### config.mk
export PLATFORM = asap7
export DESIGN_NAME = rv_lsu_ctrl
export DESIGN_NICKNAME = d
export VERILOG_FILES = /design/src/rtl/rv_lsu_ctrl.sv
export SDC_FILE = /design/constraint.sdc
export NUM_CORES = 1
export LEC_CHECK = 0
export ABC_AREA = 1
export BUFFER_PORTS_ARGS = -buffer_cell BUFx2_ASAP7_75t_R
export CORE_AREA = 1 1 17.4 17.6
export CORNER = BC
export CTS_CLUSTER_SIZE = 28
export DETAILED_ROUTE_END_ITERATION = 6
export DIE_AREA = 0 0 18.4 18.6
export HOLD_SLACK_MARGIN = 15.0
export PLACE_DENSITY = 0.83
export SETUP_SLACK_MARGIN = 15.0
export SLEW_MARGIN = 20
export SYNTH_ARGS = -nofsm -noshare
export SYNTH_HDL_FRONTEND = slang
export SYNTH_SLANG_ARGS = --single-unit
### constraint.sdc
# times in ps, capacitances in fF
create_clock -name clk_i -period 1160 [get_ports clk_i]
set_input_delay 174 -clock clk_i [delete_from_list [all_inputs] [get_ports clk_i]]
set_output_delay 174 -clock clk_i [all_outputs]
set_load 3 [all_outputs]
### src/rtl/rv_lsu_ctrl.sv
// rv_lsu_ctrl: load/store unit bus controller with IDLE/REQ/WAIT/DONE handshake FSM.
// Optional bus timeout abort enabled by defining RV_LSU_TIMEOUT_EN.
module rv_lsu_ctrl #(
    parameter int TIMEOUT_CYCLES = 256
) (
    input  logic        clk_i,
    input  logic        rst_i,
    input  logic        mem_req_i,
    input  logic        mem_we_i,
    input  logic [2:0]  funct3_i,
    input  logic [63:0] addr_map_i,
    input  logic [7:0]  wr_strobe_i,
    input  logic [63:0] wr_data_i,
    output logic        stall_o,
    output logic [63:0] rd_data_o,
    output logic        rd_valid_o,
    output logic        err_o,
    output logic        bus_req_o,
    output logic        bus_we_o,
    output logic [63:0] bus_addr_o,
    output logic [7:0]  bus_strb_o,
    output logic [63:0] bus_wdata_o,
    input  logic        bus_gnt_i,
    input  logic        bus_rvalid_i,
    input  logic [63:0] bus_rdata_i
);
    typedef enum logic [1:0] {IDLE, REQ, WAIT, DONE} state_t;

    state_t      state_q, state_d;
    logic        we_q, we_d;
    logic [63:0] addr_q, addr_d;
    logic [7:0]  strb_q, strb_d;
    logic [63:0] wdata_q, wdata_d;
    logic [63:0] rd_data_q, rd_data_d;
    logic        rd_valid_q, rd_valid_d;
    logic        err_q, err_d;
    logic [63:0] wdata_rep;
    logic        tmo;
    logic        unused_f3;

    assign unused_f3 = funct3_i[2];

    assign wdata_rep = funct3_i[1:0] == 2'b00 ? {8{wr_data_i[7:0]}}  :
                       funct3_i[1:0] == 2'b01 ? {4{wr_data_i[15:0]}} :
                       funct3_i[1:0] == 2'b10 ? {2{wr_data_i[31:0]}} : wr_data_i;

`ifdef RV_LSU_TIMEOUT_EN
    localparam int CW = $clog2(TIMEOUT_CYCLES + 1);
    logic [CW-1:0] cnt_q, cnt_d;

    // Counter is zero on the first REQ cycle, so the Nth REQ/WAIT cycle sees N-1.
    assign cnt_d = (state_q == REQ || state_q == WAIT) ? cnt_q + CW'(1) : '0;
    assign tmo   = (state_q == REQ || state_q == WAIT) && cnt_q == CW'(TIMEOUT_CYCLES - 1);

    always_ff @(posedge clk_i or posedge rst_i) begin
        if (rst_i) cnt_q <= '0;
        else       cnt_q <= cnt_d;
    end
`else
    localparam int unused_tmo_cycles = TIMEOUT_CYCLES;
    assign tmo = 1'b0;
`endif

    always_comb begin
        state_d    = state_q;
        we_d       = we_q;
        addr_d     = addr_q;
        strb_d     = strb_q;
        wdata_d    = wdata_q;
        rd_data_d  = rd_data_q;
        rd_valid_d = 1'b0;
        err_d      = 1'b0;
        case (state_q)
            IDLE: if (mem_req_i) begin
                we_d    = mem_we_i;
                addr_d  = addr_map_i;
                strb_d  = wr_strobe_i;
                wdata_d = wdata_rep;
                state_d = REQ;
            end
            REQ: if (bus_gnt_i) begin
                state_d = we_q ? DONE : WAIT;
            end else if (tmo) begin
                state_d   = DONE;
                err_d     = 1'b1;
                rd_data_d = we_q ? rd_data_q : '0;
            end
            // A real rvalid on the timeout cycle still completes the load.
            WAIT: if (bus_rvalid_i) begin
                rd_data_d  = bus_rdata_i;
                rd_valid_d = 1'b1;
                state_d    = DONE;
            end else if (tmo) begin
                state_d   = DONE;
                err_d     = 1'b1;
                rd_data_d = '0;
            end
            default: state_d = IDLE;
        endcase
    end

    always_ff @(posedge clk_i or posedge rst_i) begin
        if (rst_i) begin
            state_q    <= IDLE;
            we_q       <= 1'b0;
            addr_q     <= '0;
            strb_q     <= '0;
            wdata_q    <= '0;
            rd_data_q  <= '0;
            rd_valid_q <= 1'b0;
            err_q      <= 1'b0;
        end else begin
            state_q    <= state_d;
            we_q       <= we_d;
            addr_q     <= addr_d;
            strb_q     <= strb_d;
            wdata_q    <= wdata_d;
            rd_data_q  <= rd_data_d;
            rd_valid_q <= rd_valid_d;
            err_q      <= err_d;
        end
    end

    // Reset gates stall so a held request cannot stall the pipe during reset.
    assign stall_o     = !rst_i && ((state_q == IDLE && mem_req_i) || state_q == REQ || state_q == WAIT);
    assign bus_req_o   = state_q == REQ;
    assign bus_we_o    = we_q;
    assign bus_addr_o  = addr_q;
    assign bus_strb_o  = strb_q;
    assign bus_wdata_o = wdata_q;
    assign rd_data_o   = rd_data_q;
    assign rd_valid_o  = rd_valid_q;
    assign err_o       = err_q;
endmodule

Word-level counts from Yosys, hierarchy flattened --
Index checks and enable logic that the tools add are counted.
Cells by class: shifts and indexed selects 0, reductions and logical operators 10, magnitude comparators 0, divide/modulo/power cells 0, equal/unequal tests 7, $add $sub $neg 0, multipliers 0, multiplexer cells 11, bitwise gates (word level) 0
Operators with widths (count):
- two-way mux 64 bit | 4
- two-way mux 2 bit | 3
- one-hot mux 2 bit (3 select lines) | 1
- == test 2 x 1 -> 1 bit (second input constant) | 2
- == test 2 bit (second input constant) | 2
- zero test 2 bit | 2
- inequality test 2 bit (second input constant) | 2
- AND reduction 2 bit | 2
- two-way mux 1 bit | 3
- AND reduction 3 bit | 1
- logical AND 1 bit | 2
- logical OR 1 bit | 2
- inequality test 2 x 1 -> 1 bit (second input constant) | 1
- zero test 1 bit | 1
Word-level totals: bits in latches 0, register bits after elaboration 204, RAM bits 0, ROM bits 0, output and inout bits 205, memories 0

Depth between registers and ports, before layout --
Gate-level depths: netlist (run 1).
depth in word-level cells 5, depth in mapped cells 7, gate-level depth less buffers 5

Least setup slack after synthesis (run 1) --
No wires, ideal clock.
kind input to output, start input rst_i, end output stall_o, arrival time 674.0 ps, cell stages on the path 2, path slack 312.0 ps, path buffers 0, path through INVx1 OA21x2
Between the ends: cells in the longest elaborated chain, start to end 2
Ends and longest elaborated chain:
- from (decl) | RTL line 7 | input logic rst_i,
- zero test 1 bit | RTL line 125 | assign stall_o = !rst_i && ((state_q == IDLE && mem_req_i) || state_q == REQ || state_q == WAIT);
- logical AND 1 bit | RTL line 125
- to (decl) | RTL line 14 | output logic stall_o,
No other way between the ends.

Worst setup path in the final report (run 1) --
Same ends and word-level chain as after synthesis.

==> results of run 1 <==
where the power goes:
| part | internal [uW] | switching, uW | leakage, uW |
|---|---|---|---|
| clock network | 126 | 93.3 | 0.00502 |
| registers | 449 | 67.0 | 0.0235 |
| logic | 299 | 400 | 0.0586 |
| total | 873 | 560 | 0.0871 |
cells in the mapped netlist, drive strengths merged:
library cell  number  share of area
NOR2             149          0.089
AOI22              9         0.0089
OR2                1        0.00059
AO21             154          0.091
TIEHI              1        0.00030
TIELO              1        0.00030
BUF               64          0.038
OAI21             26          0.021
OA21              25          0.017
AND3              72          0.043
AND2              10         0.0063
NAND2             61          0.037
NAND3             22          0.024
AOI21             39          0.031
INV              228          0.068
DFFASRHQN        204           0.52
layer usage:
metal	track usage	vias to the layer above
M1	-	4238
M2	0.2634	5814
M3	0.2293	966
M4	0.06333	274
M5	0.05620	2
M6	0	0
M7	0	-
per-stage QoR:
stage / instances / area [um^2]
2_1_floorplan: 1269 / 156.2
3_3_place_gp: 1746 / 185.0
3_5_place_dp: 1746 / 185.0
4_1_cts: 1786 / 191.0
5_1_grt: 1788 / 191.6
6_report: 1788 / 191.6
layout make-up:
type | instances | area (um^2)
Inverter | 228 | 10.06
Fill cell | 1437 | 77.87
Multi-Input combinational cell | 568 | 54.31
Timing Repair Buffer | 421 | 31.42
Clock inverter | 2 | 0.1895
Sequential cell | 204 | 77.33
Clock buffer | 38 | 5.774
Tie cell | 205 | 8.967
Tap cell | 122 | 3.558
worst register-to-register path: stages, from the launching register on:
cell and delay [ps]:
DFFASRHQNx1 57, NAND2x2 21, NOR2x2 24, BUFx6f 22
BUFx16f 22, BUFx3 91, NOR2x1 38, AO21x1 15
logic make-up after synthesis:
| group | Yosys count |
|---|---|
| flip-flops | 204 |
| AND/OR/NAND/NOR | 315 |
| buffers and inverters | 292 |
| other | 2 |
| AO/OA/AOI/OAI | 253 |
registers in the layout, indices dropped and copies added (netlist names):
name / flops
rd_valid_o: 1
state_q: 2
bus_strb_o: 8
bus_addr_o: 64
bus_we_o: 1
bus_wdata_o: 64
rd_data_o: 64
worst min path at each step:
stage	slack, ps	endpoint
after floorplan	47	bus_wdata_o[15]
after global placement	47	bus_wdata_o[63]
after detailed placement	48	rd_data_o[36]
after CTS	48	rd_data_o[56]
after global routing	49	rd_data_o[56]
final	48	rd_data_o[52]
cells in the final DEF (no fill, tap or decap), drive strengths merged:
cell type and n:
BUF 459, INV 230, DFFASRHQN 204, TIEHI 204
AO21 154, NOR2 149, AND3 72, NAND2 61
AOI21 39, OAI21 26, OA21 25, NAND3 22
AND2 10, AOI22 9, OR2 1, TIELO 1
==> results by group, run 1 <==
Outcome
  – Outcome: complete, no violations

Floorplanning
  – FP Rows: 61
  – Width of the die: roughly 18 um
  – Core Area: 269.5 um^2
  – # IOs: 414
  – Initial Util: 0.5467
  – DIE AREA: 342.2 um^2
  – Die height: around 19 um

Clocking
  – Clock insertion delay at the later pin of the skew report: roughly 70 ps
  – CTS tree: built
  – Post-CTS Hold Fix Bufs: 0
  – CTS H-tree depth: 1
  – Post-CTS Setup Repair Bufs: 0
  – Clk slew on worst S/H paths: 11 ps
  – CTS buffer count: 23
  – CTS Buffer Depth: 3
  – Clock sinks: roughly 200
  – CTS resizes: 0
  – CTS Root Cell: BUFx4

Worst setup path
  – Buf+Inv Stages, Crit Path: 3
  – Critical path's most frequent cell: BUFx2
  – Beginning of the critical path: rst_i
  – R2R Path End: bus_addr_o[47]
  – Reg-to-reg slack, setup: approximately 860 ps
  – Crit-path cells: BUFx2, INVx3, OA21x2, BUFx2
  – Crit Path Class: primary input to output port
  – Top delay family on crit path: buffers and inverters
  – Worst EP arrival: around 280 ps
  – Critical Path Stages: 4
  – Crit-path max FO: 50
  – Slowest-stage cell, CP: INVx3
  – Crit. End Element: output port
  – Worst stage delay on the critical path: 36 ps
  – Worst flop-to-flop path startpoint: state_q[1]
  – CP Data Required Time: 986 ps
  – CP Launch Type: primary input
  – Crit path capture: stall_o
  – Reg2reg path depth: 7

Finish
  – Final layout net count: approximately 1900
  – Synth-to-Final Area Change: 30.05%
  – Fin util: 0.7110
  – Layout cell share with drive strength beyond 1: 0.3025
  – ANT cells: 0

Synthesis
  – Mean post-synth cell area: 0.1382 um^2
  – Synth warn: 1
  – Main combinational cell family by area after synthesis: simple AND/OR/NAND/NOR gates
  – Compound-cell area share of the yosys netlist: 0.1691
  – Post-synthesis register bit count: between 200 and 250
  – Post-synthesis simple-gate area fraction: 0.1995
  – Mapped Cells: approximately 1100
  – Sequential share of the synthesized area: 0.5249
  – Cell Area, Synth: roughly 150 um^2
  – Yosys cell types: 25
  – XOR/XNOR Fraction of Synth Area: 0
  – Adder-cell share of the synthesized area: 0

Global route
  – First-pass GRT wire length: 5.495 mm
  – Vias in the first global route: around 11000
  – Largest net degree at the start of global routing: between 100 and 150
  – Total track usage: 0.1226
  – Remaining global-route overflow: 0

Routing
  – WL M4: between 500 and 600 um
  – Final ANT Viol Nets: 0
  – DRT iter0 DRCs: 412
  – M3 wire length: about 1.6 mm
  – Vias: between 10000 and 15000
  – Final wirelength: 3.597 mm
  – DRC Markers: 0
  – Wl on M2: between 1 and 1.5 mm
  – Wire per inst: roughly 2 um
  – Vias per cell: between 6 and 7
  – Pre-antenna DRT Iters: 4

Place
  – DP Wirelength: around 2.7 mm
  – Pre-CTS setup slack: ~700 ps
  – Port bufs: ~400
  – GPL Wtd Cong: approximately 0.58

Timing
  – Final-report max-slew violation count: 0
  – RSZ-0062 raised after global routing: no
  – Crit share post-route: 0.3922
  – Min Hold Slack: between 40 and 50 ps
  – Max_slew headroom: 0.4394
  – Max Freq: between 2 and 2.5 GHz
  – Tightest Pin Transition: 179.4 ps
  – Min cycle time layout: between 400 and 500 ps
  – Setup TNS: 0 ps
  – Clock Skew: slightly below 6 ps
  – Post-route setup slack: roughly 700 ps
  – Final setup violation count: 0
  – Final hold vios: 0

Power
  – Leak: ~0.087 uW
  – Power per standard cell area: 7480 nW/um^2
  – Tot Pwr: approximately 1400 uW
  – Maximum VDD drop: 0.004447 V

Hold path
  – HP Class: register to register
  – Hold_sp: rd_data_o[52]
  – Hold Path Cell Cnt: 2

Run
  – Number of max-cap violations: 0
Note: power is estimated with default switching activity, not from simulation.
==> inputs of run 2 (changes only) <==
--- a/config.mk
+++ b/config.mk
@@ -7,13 +7,13 @@
 export LEC_CHECK = 0
 export ABC_AREA = 1
 export BUFFER_PORTS_ARGS = -buffer_cell BUFx2_ASAP7_75t_R
-export CORE_AREA = 1 1 17.4 17.6
+export CORE_AREA = 1 1 18 18.2
 export CORNER = BC
 export CTS_CLUSTER_SIZE = 28
 export DETAILED_ROUTE_END_ITERATION = 6
-export DIE_AREA = 0 0 18.4 18.6
+export DIE_AREA = 0 0 19 19.2
 export HOLD_SLACK_MARGIN = 15.0
-export PLACE_DENSITY = 0.83
+export PLACE_DENSITY = 0.78
 export SETUP_SLACK_MARGIN = 15.0
 export SLEW_MARGIN = 20
 export SYNTH_ARGS = -nofsm -noshare
==> constraint.sdc (replaced) <==
# times in ps, capacitances in fF
create_clock -name clk_i -period 440 [get_ports clk_i]
set_input_delay 66 -clock clk_i [delete_from_list [all_inputs] [get_ports clk_i]]
set_output_delay 66 -clock clk_i [all_outputs]
set_load 3 [all_outputs]
==> run 2 against run 1 <==
Compared with the run above:
- clock power grew to 2.7 times the previous value
- cell area grew 6.8%
- via count grew 10%
- count of clock-buffer cells in the layout grew 3
- combinational power grew to 2.7 times the previous value
- register-to-register slack lost 690 ps
- cell count grew 10%
- critical path depth is the same
- critical path type is now register to output port
- largest cell class unchanged
- largest power group unchanged
==> results by group, run 2 (synthesis gave the netlist of run 1 again) <==
Outcome
  – Outcome: complete, no violations

Clocking
  – Post-CTS Setup Repair Bufs: 0
  – Clock sinks: just over 200
  – Clock insertion delay at the later pin of the skew report: 70 ps
  – CTS Root Cell: BUFx4
  – CTS resizes: 0
  – CTS buffer count: 24
  – Clk slew on worst S/H paths: between 10 and 15 ps
  – CTS Buffer Depth: 3
  – CTS tree: built
  – CTS H-tree depth: 1
  – Post-CTS Hold Fix Bufs: roughly 140

Worst setup path
  – Slowest-stage cell, CP: DFFASRHQNx1
  – Crit. End Element: output port
  – Worst stage delay on the critical path: around 56 ps
  – Crit Path Class: register to output port
  – Crit-path max FO: 32
  – CP Launch Type: register
  – Reg2reg path depth: 6
  – Crit-path cells: NAND2x2, NOR2x2, OA21x2, BUFx2
  – CP Data Required Time: approximately 370 ps
  – Worst EP arrival: 236 ps
  – Reg-to-reg slack, setup: ~170 ps

Floorplanning
  – DIE AREA: 364.8 um^2
  – Die height: roughly 19 um
  – FP Rows: between 60 and 70
  – Initial Util: 0.5108
  – Width of the die: ~19 um
  – # IOs: 414
  – Core Area: 288.4 um^2

Routing
  – Final ANT Viol Nets: 0
  – Wl on M2: between 1 and 1.5 mm
  – Wire per inst: between 1.5 and 2 um
  – WL M4: roughly 600 um
  – DRT iter0 DRCs: 255
  – Pre-antenna DRT Iters: 4
  – M3 wire length: between 1.5 and 2 mm
  – Vias per cell: 6.297
  – Vias: approximately 12000
  – DRC Markers: 0
  – Final wirelength: 3.878 mm

Finish
  – Synth-to-Final Area Change: 38.90%
  – Most frequent cells in the layout: BUFx2 (597), INVx1 (224), DFFASRHQNx1 (204), TIEHIx1 (204), AO21x1 (154)
  – Layout cell share with drive strength beyond 1: 0.3712
  – Fin area: roughly 200 um^2
  – Post-Layout Cell Count: 1974
  – Most common cell after layout, fill and taps aside: BUFx2
  – ANT cells: 0
  – Final layout net count: a little over 2000

Global route
  – Largest net degree at the start of global routing: between 90 and 100
  – Total track usage: 0.1228
  – Remaining global-route overflow: 0
  – Vias in the first global route: ~12000
  – First-pass GRT wire length: between 5 and 6 mm

Timing
  – Crit share post-route: 0.6857
  – Min cycle time layout: just over 300 ps
  – Post-route setup slack: approximately 140 ps
  – Tightest Pin Transition: ~160 ps
  – Max Freq: 3.315 GHz
  – Clock Skew: between 3 and 4 ps
  – Final-report max-slew violation count: 0
  – Setup TNS: 0 ps
  – Max_slew headroom: 0.5067
  – RSZ-0062 raised after global routing: no
  – Min Hold Slack: 16.34 ps
  – Final hold vios: 0
  – Final setup violation count: 0

Place
  – Area after DPL: between 150 and 200 um^2
  – Pre-CTS setup slack: between 150 and 200 ps
  – Port bufs: between 400 and 500
  – DP Wirelength: around 2.7 mm
  – Placed cells: roughly 1800
  – GPL Wtd Cong: roughly 0.6

Hold path
  – HP Class: primary input to async pin

Power
  – Leak: between 0.09 and 0.1 uW
  – Maximum VDD drop: between 0.007 and 0.008 V
  – Power per standard cell area: approximately 19000 nW/um^2

Run
  – Number of max-cap violations: 0
run 2: cell count changes in the layout (fill, tap and decap cells not counted):
cell and delta:
BUFx2 +179, BUFx3 +4, BUFx16f -2, BUFx8 +2, BUFx12 -1, BUFx6f +1, INVx3 -1, INVx4 +1
INVx6 -1
run 2: final timing paths:
| check | from | to |
|---|---|---|
| max | state_q[1] | stall_o |
| min | rst_i | rd_data_o[31] |
| max reg2reg | state_q[0] | rd_data_o[2] |
| min reg2reg | bus_wdata_o[52] | bus_wdata_o[52] |
| max in group asynchronous | rst_i | bus_addr_o[24] |
| min in group clk_i | addr_map_i[12] | bus_addr_o[12] |
run 2: critical path: cells and delay by family, from the launching register on:
kind	cells	cell delay, ps
simple gates	2	56
buf+inv	1	18
flops	1	56
compound gates	1	33
run 2: power by group:
part / leakage, uW / internal (uW) / switching, uW
Clock: 0.00508 / 339 / 247
Combinational: 0.0662 / 806 / 1070
Sequential: 0.0235 / 1180 / 177
Total: 0.0948 / 2330 / 1500
run 2: layer usage:
layer  track usage  vias to the layer above  share of wire
M2          0.2634                     6438           0.31
M3          0.2407                     1115           0.46
M7       0.0009328                        -        0.00077
M4         0.05605                      273           0.16
M5         0.04740                        2          0.069
M6               0                        2              0
M1               -                     4601              -
run 2: layout make-up:
class	instances	area, um^2
fill	1426	83.78
sequential	204	77.33
multi-input combinational	568	54.31
timing repair buffer	601	44.18
inverter	228	10.07
tie	205	8.967
clock buffer	41	6.036
tap	126	3.674
clock inverter	1	0.07290
run 2: metrics by stage:
step | util | total power (uW)
global route | 0.7095 | 3946
global placement | 0.6436 | 3180
finish | 0.7095 | 3826
CTS | 0.7007 | 3816
floorplan | - | 2669
detailed placement | 0.6436 | 3199
==> inputs of run 3 (changes only) <==
--- a/config.mk
+++ b/config.mk
@@ -5,15 +5,15 @@
 export SDC_FILE = /design/constraint.sdc
 export NUM_CORES = 1
 export LEC_CHECK = 0
-export ABC_AREA = 1
+export ABC_AREA = 0
 export BUFFER_PORTS_ARGS = -buffer_cell BUFx2_ASAP7_75t_R
-export CORE_AREA = 1 1 18 18.2
+export CORE_AREA = 1 1 18.8 19
 export CORNER = BC
 export CTS_CLUSTER_SIZE = 28
 export DETAILED_ROUTE_END_ITERATION = 6
-export DIE_AREA = 0 0 19 19.2
+export DIE_AREA = 0 0 19.8 20
 export HOLD_SLACK_MARGIN = 15.0
-export PLACE_DENSITY = 0.78
+export PLACE_DENSITY = 0.74
 export SETUP_SLACK_MARGIN = 15.0
 export SLEW_MARGIN = 20
 export SYNTH_ARGS = -nofsm -noshare
==> constraint.sdc (replaced) <==
# times in ps, capacitances in fF
create_clock -name clk_i -period 260 [get_ports clk_i]
set_input_delay 39 -clock clk_i [delete_from_list [all_inputs] [get_ports clk_i]]
set_output_delay 39 -clock clk_i [all_outputs]
set_load 3 [all_outputs]
==> run 3 against run 2 <==
Compared with the run above:
- cell count up 17%
- combinational power up 91%
- setup slack worse by 110 ps
- global-route usage up 0.55 points
- highest routed layer unchanged
- utilization up 1.7 points
- total power up 80%
- clock skew down 1.1 ps
- cell area up 12%
- area after synthesis down 2.4%
- hold slack better by 2.4 ps
- critical endpoint unchanged
==> results by group, run 3 <==
Synthesis
  – Synth warn: 1
  – Mean post-synth cell area: ~0.15 um^2
  – Main combinational cell family by area after synthesis: compound AO/OA/AOI/OAI gates
  – XOR/XNOR Fraction of Synth Area: 0
  – Post-synthesis register bit count: roughly 200
  – Yosys cell types: 27
  – Top post-synthesis cells by count: INVx1 (216), DFFASRHQNx1 (204), OA21x2 (164), OR2x2 (137), AO21x1 (43)
  – Cell Area, Synth: 143.8 um^2
  – Dominant cell type by area after synthesis: DFFASRHQNx1
  – Synth async-reset ratio: 1.000
  – Sequential share of the synthesized area: 0.5377
  – Compound-cell area share of the yosys netlist: 0.2115
  – Share of the synthesized area in the top cell type: 0.5377
  – Most frequent cell after synthesis: INVx1
  – Top_reg_cell synth: DFFASRHQNx1
  – Adder-cell share of the synthesized area: 0
  – Synth top area cells: DFFASRHQNx1 (54%), OA21x2 (12%), OR2x2 (8.3%), INVx1 (6.6%), AO21x1 (2.6%)
  – Post-synthesis simple-gate area fraction: 0.1406
  – Mapped Cells: 991

Global route
  – Grt peak-use layer: M2
  – Total track usage: 0.1283
  – Vias in the first global route: between 10000 and 15000
  – Remaining global-route overflow: 0
  – M3 usage: 0.2591
  – Largest net degree at the start of global routing: just under 80
  – GR Util M2: 0.2747
  – First-pass GRT wire length: around 6.5 mm
  – M4 Usage GRT: 0.05452

Timing
  – Final-report max-slew violation count: 0
  – Setup TNS: 0 ps
  – Clock Skew: between 2 and 3 ps
  – Tightest Pin Transition: between 100 and 150 ps
  – Final setup violation count: 0
  – Min cycle time layout: between 200 and 250 ps
  – RSZ-0062 raised after global routing: no
  – Final hold vios: 0
  – Max_slew headroom: 0.6163
  – Crit share post-route: 0.9022
  – Min Hold Slack: between 15 and 20 ps
  – Max Freq: around 4.3 GHz

Power
  – Clock Power Share: 0.135
  – Power per standard cell area: between 20000 and 30000 nW/um^2
  – Switching Fraction: 0.3613
  – Comb power frac: 0.520
  – Internal power: roughly 4400 uW
  – Leak: between 0.1 and 0.15 uW
  – Part of the power in registers: 0.344
  – Sw Pwr: approximately 2500 uW
  – Maximum VDD drop: 0.007297 V

Routing
  – Pre-antenna DRT Iters: 4
  – Final wirelength: a little under 5 mm
  – Wire per inst: between 2 and 2.5 um
  – DRC Markers: 0
  – Vias per cell: between 6 and 7
  – Vias: 14330
  – DRT iter0 DRCs: between 300 and 400
  – Final ANT Viol Nets: 0

Finish
  – Synth-to-Final Area Change: 60.02%
  – Final layout net count: between 2000 and 2500
  – Most frequent cells in the layout: BUFx2 (996), INVx1 (215), DFFASRHQNx1 (204), TIEHIx1 (204), OA21x2 (164)
  – ANT cells: 0
  – Layout cell share with drive strength beyond 1: 0.6381
  – Fillcell total: ~1300
  – Most common cell after layout, fill and taps aside: BUFx2
  – Multi-input logic area: 50.65 um^2
  – Register area: slightly below 80 um^2

Floorplanning
  – DIE AREA: 396.0 um^2
  – # IOs: approximately 410
  – Die height: roughly 20 um
  – FP Rows: 66
  – Width of the die: 19.80 um
  – Initial Util: 0.4543
  – Core Area: about 320 um^2

Worst setup path
  – Slowest-stage cell, CP: DFFASRHQNx1
  – Crit-path cells: INVx3, OA21x2, OA21x2, BUFx2
  – Critical path's most frequent cell: OA21x2
  – Buf+Inv Stages, Crit Path: 2
  – Worst stage delay on the critical path: between 50 and 60 ps
  – Beginning of the critical path: state_q[0]
  – CP Launch Type: register
  – Top delay family on crit path: flip-flops
  – Crit-path max FO: 4
  – Worst EP arrival: between 150 and 200 ps
  – CP Data Required Time: around 220 ps
  – Crit. End Element: output port
  – Crit Path Class: register to output port
  – Worst flop-to-flop path startpoint: state_q[1]

Place
  – GPL Wtd Cong: 0.5786
  – Port bufs: 411
  – DP Wirelength: 2.852 mm

Hold path
  – HP Class: primary input to register
  – Hold_sp: addr_map_i[17]

Clocking
  – CTS Buffer Depth: 3
  – CTS tree: built
  – Clk slew on worst S/H paths: 12 ps
  – CTS buffer count: 24
  – Clock sinks: 204
  – CTS H-tree depth: 1
  – CTS Root Cell: BUFx4
  – Clock insertion delay at the later pin of the skew report: roughly 70 ps

Run
  – Number of max-cap violations: 0

Outcome
  – Outcome: complete, no violations
-- run 3: logic make-up (layout without fill, tap and decap cells) --
kind of cell	Yosys count	count (layout)
other cells	2	205
buf+inv	273	1259
compound gates	284	284
simple gates	228	228
flops	204	204
-- run 3: final timing paths --
kind	end	slack, ps	cells past startpoint
setup reg to reg	bus_strb_o[1]	38	5
hold / removal	bus_addr_o[17]	19	5
setup / recovery	stall_o	25	4
max in group asynchronous	bus_wdata_o[59]	190	5
hold reg to reg	bus_wdata_o[17]	39	1
min in group asynchronous	bus_addr_o[24]	21	5
-- run 3: area by class of cell --
type                       instances  share of cell area
multi-input combinational        512              0.2201
timing repair buffer            1004              0.3227
tie                              205             0.03896
sequential                       204              0.3360
inverter                         218             0.04181
clock buffer                      37             0.02369
tap                              132             0.01673
-- run 3: timing repair --
item                                    4_1_cts  5_1_grt
endpoints found under the setup margin        0       26
setup buffers                                 0        1
endpoints found under the hold margin       223       98
resized for setup                             0        0
hold buffers                                350      226
-- run 3: worst register-to-register path: cells and delay by family (launching register included) --
family / cells / stage delay [ps]
simple gates: 2 / 91
flops: 1 / 60
buf+inv: 2 / 40
compound gates: 1 / 16
-- run 3: through the flow --
step	setup slack (ps)	power, uW	util	cells	area [um^2]
after floorplan	33.14	4603	-	1194	152.7
after global placement	50.76	5488	0.5768	1698	182.6
after detailed placement	50.50	5504	0.5768	1698	182.6
after CTS	23.53	6663	0.6746	2085	213.6
after global routing	17.00	7094	0.7269	2312	230.1
final	25.43	6903	0.7269	2312	230.1
-- run 3: layer usage --
layer	part of all wire	wire, um	up-vias
M1	-	-	5216
M3	0.50	2387	1410
M5	0.056	272	6
M6	0.00021	1	2
M7	0.00062	3	-
M2	0.28	1344	7398
M4	0.17	807	296
-- run 3: power groups by stage --
stage | Clock [uW] | Sequential [uW] | Combinational, uW
2_1_floorplan | 0 | 2370 | 2240
3_3_place_gp | 0 | 2380 | 3110
3_5_place_dp | 0 | 2390 | 3120
4_1_cts | 938 | 2360 | 3360
5_1_grt | 979 | 2400 | 3720
6_report | 935 | 2380 | 3590
